File: config.mk
export PLATFORM = asap7
export DESIGN_NAME = dbg_disp_sched_flat
export DESIGN_NICKNAME = d
export VERILOG_FILES = /design/src/rtl/dbg_disp_sched_if.sv /design/src/rtl/dbg_disp_sched.sv /design/src/flat_wrapper.sv
export SDC_FILE = /design/constraint.sdc
export NUM_CORES = 1
export LEC_CHECK = 0
export BUFFER_PORTS_ARGS = -buffer_cell BUFx4_ASAP7_75t_R
export CAP_MARGIN = 15
export CORE_MARGIN = 1.2
export CORE_UTILIZATION = 49
export CORNER = WC
export CTS_BUF_LIST = BUFx4_ASAP7_75t_R BUFx8_ASAP7_75t_R BUFx16f_ASAP7_75t_R
export DETAILED_ROUTE_END_ITERATION = 7
export PLACE_DENSITY = 0.77
export REMOVE_ABC_BUFFERS = 1
export SLEW_MARGIN = 20
export SYNTH_ARGS = -nofsm -noshare
export SYNTH_HDL_FRONTEND = slang
export SYNTH_SLANG_ARGS = --single-unit
export TNS_END_PERCENT = 5
File: constraint.sdc
# times in ps, capacitances in fF
create_clock -name clk -period 1370 [get_ports clk]
set_input_delay 205.5 -clock clk [delete_from_list [all_inputs] [get_ports clk]]
set_output_delay 205.5 -clock clk [all_outputs]
set_load 2 [all_outputs]
File: src/rtl/dbg_disp_sched_if.sv
// ---------------------------------------------------------------------------
// dbg_disp_sched_if
//
// Purpose:
//   Bundles the debug-source taps, the user controls and the display-side
//   outputs of the debug display scheduler into one interface.
//
// Signals:
//   src_data   NSRC*16  source values, source i at [16i+15:16i]
//   src_dots   NSRC*4   source dot patterns, source i at [4i+3:4i]
//   src_valid  NSRC     source present flags
//   btn_next   1        single-cycle pulse: advance page
//   btn_mode   1        single-cycle pulse: toggle AUTO/MANUAL
//   freeze     1        level: hold display and page
//   scan_ce    1        one-cycle scan tick to the digit multiplexer
//   out_data   16       display value (decoder data0)
//   out_dots   4        dot pattern (decoder data1)
//   page       SEL_W    currently selected source
//   manual     1        1 = MANUAL mode
//
// Modports:
//   master  the scheduler itself (consumes sources/controls, drives display)
//   slave   the surrounding environment (drives sources/controls)
// ---------------------------------------------------------------------------
interface dbg_disp_sched_if #(
    parameter int NSRC  = 4,
    parameter int SEL_W = 2
);
    logic [NSRC*16-1:0] src_data;
    logic [NSRC*4-1:0]  src_dots;
    logic [NSRC-1:0]    src_valid;
    logic               btn_next;
    logic               btn_mode;
    logic               freeze;
    logic               scan_ce;
    logic [15:0]        out_data;
    logic [3:0]         out_dots;
    logic [SEL_W-1:0]   page;
    logic               manual;

    modport master (
        input  src_data, src_dots, src_valid, btn_next, btn_mode, freeze,
        output scan_ce, out_data, out_dots, page, manual
    );

    modport slave (
        output src_data, src_dots, src_valid, btn_next, btn_mode, freeze,
        input  scan_ce, out_data, out_dots, page, manual
    );
endinterface

File: src/rtl/dbg_disp_sched.sv
// ---------------------------------------------------------------------------
// dbg_disp_sched
//
// Purpose:
//   Shares the 4-digit 7-segment debug display between NSRC debug sources.
//   Generates the scan clock-enable for the digit multiplexer, rotates the
//   selected page automatically (AUTO) or on button presses (MANUAL), and
//   registers a tear-free snapshot of the selected source for the decoder.
//
// Ports:
//   clk   system clock
//   rst   asynchronous active-high reset
//   bus   dbg_disp_sched_if.master (sources, controls, display outputs)
//
// Optional feature:
//   DBG_PAGE_BANNER_EN - when defined, every page change shows a banner
//   word {E,0,0,page} with dots 4'b1000 for BANNER_TICKS scan ticks before
//   normal source data is shown again.
// ---------------------------------------------------------------------------
module dbg_disp_sched #(
    parameter int NSRC         = 4,
    parameter int SEL_W        = 2,
    parameter int SCAN_DIV     = 50000,
    parameter int PAGE_DIV     = 2000
`ifdef DBG_PAGE_BANNER_EN
    ,
    parameter int BANNER_TICKS = 500
`endif
) (
    input logic               clk,
    input logic               rst,
    dbg_disp_sched_if.master  bus
);

    localparam int SCAN_W = $clog2(SCAN_DIV);
    localparam int PAGE_W = (PAGE_DIV > 1) ? $clog2(PAGE_DIV) : 1;

    typedef enum logic {
        AUTO   = 1'b0,
        MANUAL = 1'b1
    } mode_t;

    mode_t              mode_q;
    mode_t              mode_d;
    logic [SCAN_W-1:0]  scan_cnt;
    logic               scan_ce;
    logic [PAGE_W-1:0]  page_cnt;
    logic [PAGE_W-1:0]  page_cnt_d;
    logic [SEL_W-1:0]   page_q;
    logic [SEL_W-1:0]   page_d;
    logic [SEL_W-1:0]   next_idx;
    logic [SEL_W:0]     cand;
    logic               found;
    logic               page_chg_q;
    logic               auto_adv;
    logic               next_ok;
    logic [15:0]        data_q;
    logic [3:0]         dots_q;
    logic [15:0]        load_data;
    logic [3:0]         load_dots;

    // Free-running scan prescaler; keeps running while frozen so the digit
    // multiplexer never stalls.
    always_ff @(posedge clk or posedge rst) begin
        if (rst) begin
            scan_cnt <= '0;
        end else if (scan_ce) begin
            scan_cnt <= '0;
        end else begin
            scan_cnt <= scan_cnt + SCAN_W'(1);
        end
    end

    assign scan_ce = (scan_cnt == SCAN_W'(SCAN_DIV - 1));

    // Search for the first valid source after the current page, wrapping
    // modulo NSRC. The current page itself is never a candidate, so with no
    // other valid source the page simply holds.
    always_comb begin
        next_idx = page_q;
        found    = 1'b0;
        cand     = '0;
        for (int k = 1; k < NSRC; k++) begin
            cand = {1'b0, page_q} + (SEL_W+1)'(k);
            if (cand >= (SEL_W+1)'(NSRC)) begin
                cand = cand - (SEL_W+1)'(NSRC);
            end
            if (!found && bus.src_valid[cand[SEL_W-1:0]]) begin
                next_idx = cand[SEL_W-1:0];
                found    = 1'b1;
            end
        end
    end

    // Mode FSM next state plus page stepping. An auto-advance and btn_next in
    // the same cycle collapse into a single step; a mode toggle and a step in
    // the same cycle both take effect.
    always_comb begin
        mode_d     = mode_q;
        page_d     = page_q;
        page_cnt_d = page_cnt;
        auto_adv   = 1'b0;
        next_ok    = bus.btn_next && !bus.freeze;

        if (mode_q == AUTO && !bus.freeze && scan_ce &&
            page_cnt == PAGE_W'(PAGE_DIV - 1)) begin
            auto_adv = 1'b1;
        end

        if (auto_adv || next_ok) begin
            page_d = next_idx;
        end

        if (bus.btn_mode) begin
            mode_d     = (mode_q == AUTO) ? MANUAL : AUTO;
            page_cnt_d = '0;
        end else if (mode_q == AUTO) begin
            if (next_ok || auto_adv) begin
                page_cnt_d = '0;
            end else if (!bus.freeze && scan_ce) begin
                page_cnt_d = page_cnt + PAGE_W'(1);
            end
        end
    end

    // State register for mode, page and page counter. page_chg_q remembers a
    // page change so the display reloads one cycle later.
    always_ff @(posedge clk or posedge rst) begin
        if (rst) begin
            mode_q     <= AUTO;
            page_q     <= '0;
            page_cnt   <= '0;
            page_chg_q <= 1'b0;
        end else begin
            mode_q     <= mode_d;
            page_q     <= page_d;
            page_cnt   <= page_cnt_d;
            page_chg_q <= (page_d != page_q);
        end
    end

    // Selected source word; an absent source displays as all zeros.
    always_comb begin
        load_data = 16'h0000;
        load_dots = 4'h0;
        if (bus.src_valid[page_q]) begin
            load_data = bus.src_data[{page_q, 4'b0000} +: 16];
            load_dots = bus.src_dots[{page_q, 2'b00} +: 4];
        end
    end

`ifdef DBG_PAGE_BANNER_EN
    localparam int BAN_W = $clog2(BANNER_TICKS + 1);

    logic [BAN_W-1:0] banner_cnt;

    // Snapshot register with page banner. banner_cnt holds the scan ticks the
    // banner still has to stay up; the tick that brings it to the end is the
    // one that reloads source data. A new page change restarts the banner,
    // and freeze holds everything including the banner countdown.
    always_ff @(posedge clk or posedge rst) begin
        if (rst) begin
            data_q     <= 16'h0000;
            dots_q     <= 4'h0;
            banner_cnt <= '0;
        end else if (!bus.freeze) begin
            if (page_chg_q) begin
                data_q     <= {4'hE, 8'h00, 4'(page_q)};
                dots_q     <= 4'b1000;
                banner_cnt <= BAN_W'(BANNER_TICKS);
            end else if (scan_ce) begin
                if (banner_cnt > BAN_W'(1)) begin
                    banner_cnt <= banner_cnt - BAN_W'(1);
                end else begin
                    banner_cnt <= '0;
                    data_q     <= load_data;
                    dots_q     <= load_dots;
                end
            end
        end
    end
`else
    // Snapshot register: refresh on every scan tick and force a reload the
    // cycle after a page change so the new page shows with 1-cycle latency.
    always_ff @(posedge clk or posedge rst) begin
        if (rst) begin
            data_q <= 16'h0000;
            dots_q <= 4'h0;
        end else if (!bus.freeze && (scan_ce || page_chg_q)) begin
            data_q <= load_data;
            dots_q <= load_dots;
        end
    end
`endif

    assign bus.scan_ce  = scan_ce;
    assign bus.out_data = data_q;
    assign bus.out_dots = dots_q;
    assign bus.page     = page_q;
    assign bus.manual   = (mode_q == MANUAL);

endmodule

File: src/flat_wrapper.sv
// flat-port wrapper written by rule: the top's interface ports become plain ports
module dbg_disp_sched_flat 
#(
    parameter int NSRC         = 4,
    parameter int SEL_W        = 2,
    parameter int SCAN_DIV     = 50000,
    parameter int PAGE_DIV     = 2000

)
  (clk, rst, bus_src_data, bus_src_dots, bus_src_valid, bus_btn_next, bus_btn_mode, bus_freeze, bus_scan_ce, bus_out_data, bus_out_dots, bus_page, bus_manual);
  dbg_disp_sched_if #(.NSRC(NSRC), .SEL_W(SEL_W)) bus_i ();
  input logic clk;
  input logic rst;
  input wire logic [$bits(bus_i.src_data)-1:0] bus_src_data;
  input wire logic [$bits(bus_i.src_dots)-1:0] bus_src_dots;
  input wire logic [$bits(bus_i.src_valid)-1:0] bus_src_valid;
  input wire logic [$bits(bus_i.btn_next)-1:0] bus_btn_next;
  input wire logic [$bits(bus_i.btn_mode)-1:0] bus_btn_mode;
  input wire logic [$bits(bus_i.freeze)-1:0] bus_freeze;
  output wire logic [$bits(bus_i.scan_ce)-1:0] bus_scan_ce;
  output wire logic [$bits(bus_i.out_data)-1:0] bus_out_data;
  output wire logic [$bits(bus_i.out_dots)-1:0] bus_out_dots;
  output wire logic [$bits(bus_i.page)-1:0] bus_page;
  output wire logic [$bits(bus_i.manual)-1:0] bus_manual;
  assign bus_i.src_data = bus_src_data;
  assign bus_i.src_dots = bus_src_dots;
  assign bus_i.src_valid = bus_src_valid;
  assign bus_i.btn_next = bus_btn_next;
  assign bus_i.btn_mode = bus_btn_mode;
  assign bus_i.freeze = bus_freeze;
  assign bus_scan_ce = bus_i.scan_ce;
  assign bus_out_data = bus_i.out_data;
  assign bus_out_dots = bus_i.out_dots;
  assign bus_page = bus_i.page;
  assign bus_manual = bus_i.manual;
  dbg_disp_sched #(.NSRC(NSRC), .SEL_W(SEL_W), .SCAN_DIV(SCAN_DIV), .PAGE_DIV(PAGE_DIV)) u_core (.clk(clk), .rst(rst), .bus(bus_i));
endmodule
# [Yosys cells after proc, flatten, opt, wreduce, memory -nomap -nowiden]
# Index checks and enable logic that the tools add are counted.
[totals] ff_bits=51 inputBits=89 elab_cells=70
[op_classes] n_addsub=8 magnitude_cmp=7 n_eq_ne=4 n_shift=2 mux=26 bitwise_logic=1 n_reduce_logical=15
[ops] cell="variable part select 64 x 7 -> 16 bit" count=1
[ops] cell="two-way mux 11 bit" count=4
[ops] cell="two-way mux 16 bit" count=2
[ops] cell="adder 16 x 1 -> 16 bit (second input constant)" count=1
[ops] cell="equality test 16 bit (second input constant)" count=1
[ops] cell="variable part select 16 x 5 -> 4 bit" count=1
[ops] cell="two-way mux 2 bit" count=7
[ops] cell="< comparator 2 x 3 -> 1 bit (second input constant)" count=4
[ops] cell="adder 11 x 1 -> 11 bit (second input constant)" count=1
[ops] cell="equality test 11 bit (second input constant)" count=1
[ops] cell="greater-or-equal comparator 3 bit (second input constant)" count=3
[ops] cell="binary-select mux 1 bit (select 2 bit)" count=4
[ops] cell="logical AND 1 bit" count=8
[ops] cell="two-way mux 1 bit" count=8
[ops] cell="adder 2 x 2 -> 3 bit (second input constant)" count=2
[ops] cell="subtractor 2 x 1 -> 2 bit (second input constant)" count=3
[ops] cell="two-way mux 4 bit" count=1
[ops] cell="adder 2 x 1 -> 3 bit (second input constant)" count=1
[ops] cell="zero test 1 bit" count=3
[ops] cell="nonzero test 3 bit" count=1
[ops] cell="logical OR 1 bit" count=2
[ops] cell="inequality test 2 bit" count=1
[ops] cell="inequality test 2 bit (second input constant)" count=1
[ops] cell="AND reduction 2 bit" count=1
[ops] cell="NOT 1 bit" count=1

# [Depth between registers and ports, before layout]
# Gate-level depths: netlist of run 1.
[logic_depth] depth_word=14 ltp_mapped=8 ltp_nobuf=6

# [Worst setup path after synthesis of run 1]
# No wires, ideal clock.
[synth_path] path_kind="input-to-reg" start="in bus_freeze" end="reg u_core.page_q[0] (netlist: u_core.bus.page[0])" setup_ps=34.3 arrival_ps=487.6 setup_slack_ps=848.1 cell_stages=6 cell_sequence="INVx1 AND5x1 AND5x1 AO22x1 AND3x1 XNOR2x2"
[synth_between] elab_chain_len=7 elab_cells_between_ends=8 classes_between="mux: 2; reduce/logical: 6"
[synth_lines] element="start: declaration" line_no="flat_wrapper.sv:19" source="input wire logic [$bits(bus_i.freeze)-1:0] bus_freeze;"
[synth_lines] element="zero test 1 bit *" line_no="dbg_disp_sched.sv:103, dbg_disp_sched.sv:105"
[synth_lines] element="logical AND 1 bit (3 in a row)" line_no="dbg_disp_sched.sv:105" source="if (mode_q == AUTO && !bus.freeze && scan_ce &&"
[synth_lines] element="two-way mux 1 bit" line_no="dbg_disp_sched.sv:105"
[synth_lines] element="logical OR 1 bit *" line_no="dbg_disp_sched.sv:110" source="if (auto_adv || next_ok) begin"
[synth_lines] element="two-way mux 2 bit *" line_no="dbg_disp_sched.sv:110"
[synth_lines] element="named net u_core.page_d[0]" line_no="dbg_disp_sched.sv:50" source="logic [SEL_W-1:0] page_d;"
[synth_lines] element="end signal: assignment" line_no="dbg_disp_sched.sv:136" source="page_q <= page_d;"
[synth_lines] element="end: declaration" line_no="dbg_disp_sched.sv:49" source="logic [SEL_W-1:0] page_q;"
# The timed path passes the listed nets; every way through them passes the cells marked *.
# A chain may end at the register's enable or synchronous reset.

# [Worst setup path in the final report of run 1]
[layout_path] start="reg u_core.scan_cnt[0]" end="out bus_scan_ce"
[layout_between] elab_chain_len=1
[layout_lines] element="start: declaration" line_no="dbg_disp_sched.sv:45" source="logic [SCAN_W-1:0] scan_cnt;"
[layout_lines] element="start signal: assignment" line_no="dbg_disp_sched.sv:70" source="scan_cnt <= scan_cnt + SCAN_W'(1);"
[layout_lines] element="equality test 16 bit" line_no="dbg_disp_sched.sv:74" source="assign scan_ce = (scan_cnt == SCAN_W'(SCAN_DIV - 1));"
[layout_lines] element="end: declaration" line_no="flat_wrapper.sv:20" source="output wire logic [$bits(bus_i.scan_ce)-1:0] bus_scan_ce;"
# No other way between the ends.

==> results of run 1 <==
-- synth_stat cells (4+ instances only) --
| master | n | area share [%] |
|---|---|---|
| OA21x2 | 8 | 1.6 |
| AO21x2 | 20 | 3.9 |
| AND4x1 | 6 | 1.2 |
| AND2x2 | 52 | 8.8 |
| NAND2x1 | 10 | 1.7 |
| BUFx2 | 19 | 2.7 |
| XNOR2x2 | 11 | 3.4 |
| OR4x1 | 9 | 1.8 |
| OR2x2 | 27 | 4.5 |
| OA211x2 | 21 | 4.7 |
| INVx1 | 46 | 3.9 |
| AOI21x1 | 4 | 0.90 |
| OR3x1 | 9 | 1.5 |
| OAI21x1 | 6 | 1.3 |
| AO21x1 | 48 | 8.1 |
| AND3x1 | 15 | 2.5 |
| NOR2x1 | 27 | 4.5 |
| DFFASRHQNx1 | 51 | 37 |
-- stage by stage --
stage	utilization (%)	hold slack, ps	instances	setup slack, ps
finish	66.7	87.7	641	719
global route	66.7	92.1	641	700
CTS	66.0	87.4	637	717
detailed placement	65.3	87.9	630	752
global placement	64.9	85.9	628	750
floorplan	-	82.6	437	619
-- metal layers --
layer / up-vias / global-route usage (%) / wire length [um]
M1: 1631 / - / -
M2: 2143 / 18.5 / 405
M3: 250 / 15.4 / 504
M4: 42 / 5.35 / 165
M5: 0 / 2.79 / 49
M6: 0 / 0 / 0
M7: - / 0 / 0
-- cells by family (layout without fill, tap and decap cells) --
group	after synthesis	in the layout	share of synthesized area, %
simple gates	162	162	28.2
compound gates	113	113	22.6
buf+inv	69	176	7.55
flops	51	51	37.2
xor+xnor	14	14	4.32
other cells	1	51	0.0842
-- critical path: stages, from the launching register on --
cell and delay (ps):
DFFASRHQNx1 124, OR4x1 100, INVx1 31, AND4x1 60
BUFx4 46
-- sequential cells by signal (all words and copies together) (netlist names) --
name,flops
u_core.bus.manual,1
u_core.bus.out_data,16
u_core.bus.out_dots,4
u_core.bus.page,2
u_core.page_chg_q,1
u_core.page_cnt,11
u_core.scan_cnt,16
-- worst paths after layout --
kind | endpoint | cells after the start | slack (ps)
max in group asynchronous | u_core.scan_cnt[1] | 5 | 1008
max | bus_scan_ce | 4 | 719
max reg2reg | u_core.bus.out_data[11] | 9 | 745
min in group asynchronous | u_core.bus.out_data[6] | 2 | 154
min reg2reg | u_core.page_cnt[1] | 1 | 88
min | u_core.page_cnt[1] | 1 | 88
-- power by group --
part / internal, W / switching (W)
logic: 0.0000549 / 0.0000369
registers: 0.0000331 / 0.00000473
clock network: 0.00000726 / 0.0000102
-- final cells by class --
cell class	instances	area [um^2]
Sequential cell	51	19.3
Inverter	46	2.04
Tie cell	51	2.23
Timing Repair Buffer	123	12.8
Tap cell	74	2.16
Fill cell	589	34.0
Multi-Input combinational cell	289	28.6
Clock inverter	1	0.0583
Clock buffer	6	0.685
==> results_tabular.tex, run 1 <==
\begin{tabular}{lr}
\hline
Metric & Value \\
\hline
\multicolumn{2}{l}{\textbf{Cells and area}} \\
Layout Nets & 656 \\
Top library cells by usage in the layout, fill and taps aside & BUFx4, AND2x2, DFFASRHQNx1, TIEHIx1, AO21x1 \\
Relative area change from synthesis to final layout & 30.9\% \\
Antenna diode count & 0 \\
Summed area of non-filler cells in the final layout & about 68 um\^{}2 \\
Leading cell type in the layout, fill and taps excluded & BUFx4 \\
Layout cell share with drive strength beyond 1 & 48.9\% \\
\multicolumn{2}{l}{\textbf{Clock network}} \\
Number of gates resized after CTS & 0 \\
Maximum count of clock buffers along a single path & 2 \\
Clk slew on worst S/H paths & 43 ps \\
Number of levels in the clock H-tree & 2 \\
CTS Root Buffer Type & BUFx4 \\
CTS sink count & slightly above 50 \\
Num CTS Buffers & 5 \\
Quantity of hold-fixing buffers added after cts & 0 \\
CTS tree & done \\
Number of buffers inserted to repair setup after CTS & 0 \\
Latest clock arrival within the worst-skew pair & about 85 ps \\
\multicolumn{2}{l}{\textbf{Worst setup path}} \\
Biggest fanout along the worst timing path & 8 \\
Critical Path End Type & output pin \\
CP startpoint & u\_core.scan\_cnt[0] \\
Launching element type of the critical path & flop \\
Data arrival time at the worst-slack endpoint & 445 ps \\
Critical path required time & 1165 ps \\
Launch instance of the worst register-to-register path & u\_core.scan\_cnt[0] \\
Crit path kind & reg -> out \\
\multicolumn{2}{l}{\textbf{Die}} \\
\# rows & 37 \\
Total Die Area & 161 um\^{}2 \\
X dimension of the die & 12.7 um \\
Initial Utilization & around 50\% \\
Area of the core & 102 um\^{}2 \\
Total I/O pin count & 113 \\
Overall die height & about 13 um \\
\multicolumn{2}{l}{\textbf{Detailed routing}} \\
Count of vias placed by the detailed router & 4,066 \\
Drt wl/cell & 1.75 um \\
\# DRC & 0 \\
Number of violations reported at the end of detailed-routing iteration 0 & between 70 and 80 \\
Detail Route Antenna Nets & 0 \\
Router iterations before antenna repair & 4 \\
Post-DR vias/cell & around 6.3 \\
Routed wire length & between 1 and 1.5 mm \\
\multicolumn{2}{l}{\textbf{Power and ir drop}} \\
Pleak & 789 nW \\
Worst vdd rail ir drop & approximately 820 uV \\
Power after layout & between 0.0001 and 0.00015 W \\
Power per cell area & 2170 nW/um\^{}2 \\
\multicolumn{2}{l}{\textbf{GRT}} \\
Vias in the first global route & 3,939 \\
Maximum number of pins on one net before global-route repair & 51 \\
Wire length of the first global-routing pass & around 1.8 mm \\
GRT Overall Usage & around 8.5\% \\
Remaining global-route overflow & 0 \\
\multicolumn{2}{l}{\textbf{Yosys}} \\
Synth Instances & 410 \\
Post-synthesis sequential element count & 51 \\
Post-Syn Area & 51.9 um\^{}2 \\
Asr flop ratio synth & 100\% \\
Distinct cell type count after synthesis & 30 \\
Seq/Total Area, Yosys & 37.2\% \\
Synthesized area per cell & 0.127 um\^{}2 \\
Yosys warns & 1 \\
Most frequently used flop master after synthesis & DFFASRHQNx1 \\
\multicolumn{2}{l}{\textbf{STA}} \\
Final period utilization & 47.5\% \\
Tightest Pin Transition & 227 ps \\
RSZ-0062 raised after global routing & false \\
Tmin final & about 650 ps \\
Max\_slew headroom & between 20\% and 30\% \\
Setup Total Neg Slack & 0 ps \\
Maximum clock frequency & 1.54 GHz \\
Worst clock skew & 7.10 ps \\
Final slew viol count & 0 \\
Setup violations, final & 0 \\
Hold violation total from the final report & 0 \\
\multicolumn{2}{l}{\textbf{Min path}} \\
Class of the tightest hold or removal check & reg -> reg \\
Hold\_sp & u\_core.page\_cnt[1] \\
\multicolumn{2}{l}{\textbf{Place}} \\
Cell area after placement & 66.5 um\^{}2 \\
Port Buffers & 112 \\
RD Place Congestion & 0.533 \\
Post-DP HPWL & 891 um \\
\multicolumn{2}{l}{\textbf{Flow run}} \\
Number of maximum-capacitance constraint violations & 0 \\
\multicolumn{2}{l}{\textbf{Outcome}} \\
Status & completed \\
\hline
\end{tabular}
Note: power is estimated with default switching activity, not from simulation.
==> run 2, diff against run 1 <==
--- a/config.mk
+++ b/config.mk
@@ -5,6 +5,7 @@
 export SDC_FILE = /design/constraint.sdc
 export NUM_CORES = 1
 export LEC_CHECK = 0
+export ABC_AREA = 1
 export BUFFER_PORTS_ARGS = -buffer_cell BUFx4_ASAP7_75t_R
 export CAP_MARGIN = 15
 export CORE_MARGIN = 1.2
@@ -12,7 +13,7 @@
 export CORNER = WC
 export CTS_BUF_LIST = BUFx4_ASAP7_75t_R BUFx8_ASAP7_75t_R BUFx16f_ASAP7_75t_R
 export DETAILED_ROUTE_END_ITERATION = 7
-export PLACE_DENSITY = 0.77
+export PLACE_DENSITY = 0.79
 export REMOVE_ABC_BUFFERS = 1
 export SLEW_MARGIN = 20
 export SYNTH_ARGS = -nofsm -noshare
==> constraint.sdc (replaced) <==
# times in ps, capacitances in fF
create_clock -name clk -period 550 [get_ports clk]
set_input_delay 82.5 -clock clk [delete_from_list [all_inputs] [get_ports clk]]
set_output_delay 82.5 -clock clk [all_outputs]
set_load 2 [all_outputs]
==> results_tabular.tex, run 2 <==
\begin{tabular}{lr}
\hline
Metric & Value \\
\hline
\multicolumn{2}{l}{\textbf{Die}} \\
Area of the core & 114 um\^{}2 (+12\%) \\
Total Die Area & 177 um\^{}2 (+10\%) \\
Overall die height & 13.3 um (+4.9\%) \\
Total I/O pin count & 113 (unchanged) \\
Initial Utilization & 51.1\% (+0.15 points) \\
X dimension of the die & 13.3 um (+4.9\%) \\
\# rows & 39 (+5.4\%) \\
\multicolumn{2}{l}{\textbf{Worst setup path}} \\
Critical Path End Type & output pin \\
Critical path required time & 468 ps (-697 ps) \\
Data arrival time at the worst-slack endpoint & 443 ps (-2 ps) \\
Cell Chain, Critical Path & INVx3 > BUFx5 > BUFx4 \\
Critical-path top delay cell & DFFASRHQNx1 \\
R2r setup slk & 40 ps (-705 ps) \\
Reg2Reg Depth & 10 (+1) \\
Crit path kind & reg -> out \\
CP startpoint & u\_core.bus.page[0] \\
Launch instance of the worst register-to-register path & u\_core.bus.page[0] \\
Launching element type of the critical path & flop \\
Biggest cell delay along the critical path & 139 ps (+15 ps) \\
Endpoint of the most critical register-to-register path & u\_core.page\_chg\_q \\
Biggest fanout along the worst timing path & 39 (+31) \\
\multicolumn{2}{l}{\textbf{Min path}} \\
Sink of the worst hold path & u\_core.bus.manual \\
Class of the tightest hold or removal check & in -> reg \\
Hold\_sp & bus\_btn\_mode \\
Worst Hold Path Cells & 2 (+1) \\
\multicolumn{2}{l}{\textbf{Detailed routing}} \\
Wire length on M3 & 523 um (+3.8\%) \\
Wire length the detailed router placed on M2 & 409 um (+0.99\%) \\
Post-DR vias/cell & 6.26 (-1.3\%) \\
Drt wl/cell & 1.69 um (-3.4\%) \\
\# DRC & 0 (unchanged) \\
Detail Route Antenna Nets & 0 (unchanged) \\
Detailed-routed wire length on M4 & 144 um (-13\%) \\
Router iterations before antenna repair & 2 (-2) \\
Count of vias placed by the detailed router & 4,297 (+5.7\%) \\
Routed wire length & 1.16 mm (+3.4\%) \\
Number of violations reported at the end of detailed-routing iteration 0 & 85 (+7.6\%) \\
\multicolumn{2}{l}{\textbf{Yosys}} \\
Biggest area contributors in the synthesized netlist & DFFASRHQNx1, OAI21x1, OA21x2 \\
Yosys warns & 1 (unchanged) \\
Seq/Total Area, Yosys & 33.1\% (-4.1 points) \\
Synthesized area per cell & 0.129 um\^{}2 (+2.2\%) \\
Top cells by count, synth & OAI21x1, INVx1, DFFASRHQNx1, AO21x1, OA21x2 \\
Asr flop ratio synth & 100\% (unchanged) \\
Synth Instances & 451 (+10\%) \\
Yosys top cell area share & 33.1\% (-4.1 points) \\
Leading area contributor after synthesis & DFFASRHQNx1 \\
Post-Syn Area & 58.4 um\^{}2 (+12\%) \\
Post-synthesis sequential element count & 51 (unchanged) \\
Distinct cell type count after synthesis & 30 (unchanged) \\
Most frequently used flop master after synthesis & DFFASRHQNx1 \\
Most common cell in the netlist & OAI21x1 \\
\multicolumn{2}{l}{\textbf{GRT}} \\
Vias in the first global route & 4,286 (+8.8\%) \\
Wire length of the first global-routing pass & 1.95 mm (+6.5\%) \\
GRT Overall Usage & 8.22\% (-0.27 points) \\
Remaining global-route overflow & 0 (unchanged) \\
Maximum number of pins on one net before global-route repair & 41 (-20\%) \\
\multicolumn{2}{l}{\textbf{Clock network}} \\
CTS Root Buffer Type & BUFx4 \\
Latest clock arrival within the worst-skew pair & 85 ps (about the same) \\
Clk slew on worst S/H paths & 43 ps (about the same) \\
Number of levels in the clock H-tree & 2 (unchanged) \\
Num CTS Buffers & 5 (unchanged) \\
Number of buffers inserted to repair setup after CTS & 0 (unchanged) \\
CTS tree & done \\
CTS sink count & 51 (unchanged) \\
Quantity of hold-fixing buffers added after cts & 0 (unchanged) \\
Number of gates resized after CTS & 0 (unchanged) \\
Maximum count of clock buffers along a single path & 2 (unchanged) \\
\multicolumn{2}{l}{\textbf{Cells and area}} \\
Combined flip-flop and latch cell area & 19.3 um\^{}2 (unchanged) \\
Top library cells by usage in the layout, fill and taps aside & BUFx4, OAI21x1, INVx1, DFFASRHQNx1, TIEHIx1 \\
Layout cell share with drive strength beyond 1 & 38.8\% (-10 points) \\
Relative area change from synthesis to final layout & 26.6\% \\
Non-filler cells, final & 686 (+7.0\%) \\
\# fillers & 652 (+11\%) \\
Leading cell type in the layout, fill and taps excluded & BUFx4 \\
Layout Nets & 696 (+6.1\%) \\
Multi-input gate area & 34.1 um\^{}2 (+19\%) \\
Antenna diode count & 0 (unchanged) \\
\multicolumn{2}{l}{\textbf{STA}} \\
Setup Total Neg Slack & 0 ps (unchanged) \\
Max\_slew headroom & 31.9\% (+2.9 points) \\
Hold violation total from the final report & 0 (unchanged) \\
Maximum clock frequency & 1.90 GHz \\
Tmin final & between 500 and 600 ps \\
Final slew viol count & 0 (unchanged) \\
Worst clock skew & 6.20 ps (-0.896 ps) \\
Setup violations, final & 0 (unchanged) \\
Final period utilization & 95.5\% \\
Tightest Pin Transition & 218 ps (-9.43 ps) \\
RSZ-0062 raised after global routing & false \\
\multicolumn{2}{l}{\textbf{Flow run}} \\
Number of maximum-capacitance constraint violations & 0 (unchanged) \\
\multicolumn{2}{l}{\textbf{Power and ir drop}} \\
Pleak & 799 nW (+1.2\%) \\
Power per cell area & 6380 nW/um\^{}2 (+190\%) \\
Worst vdd rail ir drop & 3730 uV (+350\%) \\
\multicolumn{2}{l}{\textbf{Place}} \\
Port Buffers & 112 (unchanged) \\
Post-DP HPWL & 963 um (+8.1\%) \\
Total instance count after detailed placement & 678 (+7.6\%) \\
RD Place Congestion & 0.548 (+2.8\%) \\
\multicolumn{2}{l}{\textbf{Outcome}} \\
Status & completed \\
\hline
\end{tabular}
-- run 2: cell types whose count changed after synthesis, moves of 11 or more --
| cell | before | now |
|---|---|---|
| AO21x2 | 20 | 0 |
| AND3x1 | 15 | 4 |
| OA21x2 | 8 | 44 |
| OA211x2 | 21 | 1 |
| AND2x2 | 52 | 8 |
| NOR2x1 | 27 | 41 |
| OAI21x1 | 6 | 62 |
| OR2x2 | 27 | 0 |
| NAND2x2 | 0 | 12 |
| XOR2x2 | 3 | 18 |
| NAND2x1 | 10 | 37 |
-- run 2: worst max path at each step --
| stage | to | slack (ps) | cells after the start |
|---|---|---|---|
| finish | bus_page[0] | 25 | 3 |
| global route | bus_page[0] | 10 | 3 |
| detailed placement | u_core.page_chg_q | 43 | 10 |
| global placement | u_core.page_chg_q | 58 | 10 |
| floorplan | u_core.bus.out_data[0] | -485 | 7 |
| CTS | bus_page[0] | 30 | 3 |
-- run 2: worst max-delay path: cells and delay by family, from the launching register on --
| family | cells | cell delay [ps] |
|---|---|---|
| flip-flops | 1 | 139 |
| buffers and inverters | 3 | 198 |
-- run 2: where the power goes --
part           internal, W  switching, W
combinational     0.000156      0.000172
clock            0.0000167     0.0000267
sequential       0.0000882     0.0000120
-- run 2: logic make-up (layout without fill, tap and decap cells) --
| family | Yosys count | count (layout) | share of synthesized area, % |
|---|---|---|---|
| AO/OA/AOI/OAI | 163 | 163 | 29.1 |
| other | 1 | 51 | 0.0749 |
| flip-flops | 51 | 51 | 33.1 |
| buffers and inverters | 85 | 192 | 8.46 |
| AND/OR/NAND/NOR | 131 | 131 | 23.7 |
| XOR/XNOR | 20 | 20 | 5.49 |
-- run 2: per-layer routing --
layer / vias up / global-route usage, %
M5: 2 / 3.76
M2: 2262 / 17.2
M6: 0 / 0
M4: 73 / 4.46
M3: 237 / 15.3
M1: 1723 / -
M7: - / 0
-- run 2: stage by stage --
step           setup slack [ps]  hold WS, ps  power [W]  area [um^2]  util [%]
4_1_cts                    30.0         45.9   0.000477         73.9      64.7
3_3_place_gp               58.3         88.5   0.000429         73.2      64.0
2_1_floorplan              -485         86.1   0.000366         58.4         -
5_1_grt                    9.86         43.1   0.000496         73.9      64.7
6_report                   24.8         48.1   0.000472         73.9      64.7
3_5_place_dp               42.5         90.9   0.000433         73.2      64.0
-- run 2: cell type report --
cell class                      count  share of cell area [%]
Multi-Input combinational cell    314                    46.1
Sequential cell                    51                    26.1
Timing Repair Buffer              123                    16.8
Inverter                           61                    3.81
Tap cell                           78                    3.08
Tie cell                           51                    3.02
Clock buffer                        6                   0.828
Clock inverter                      2                   0.197
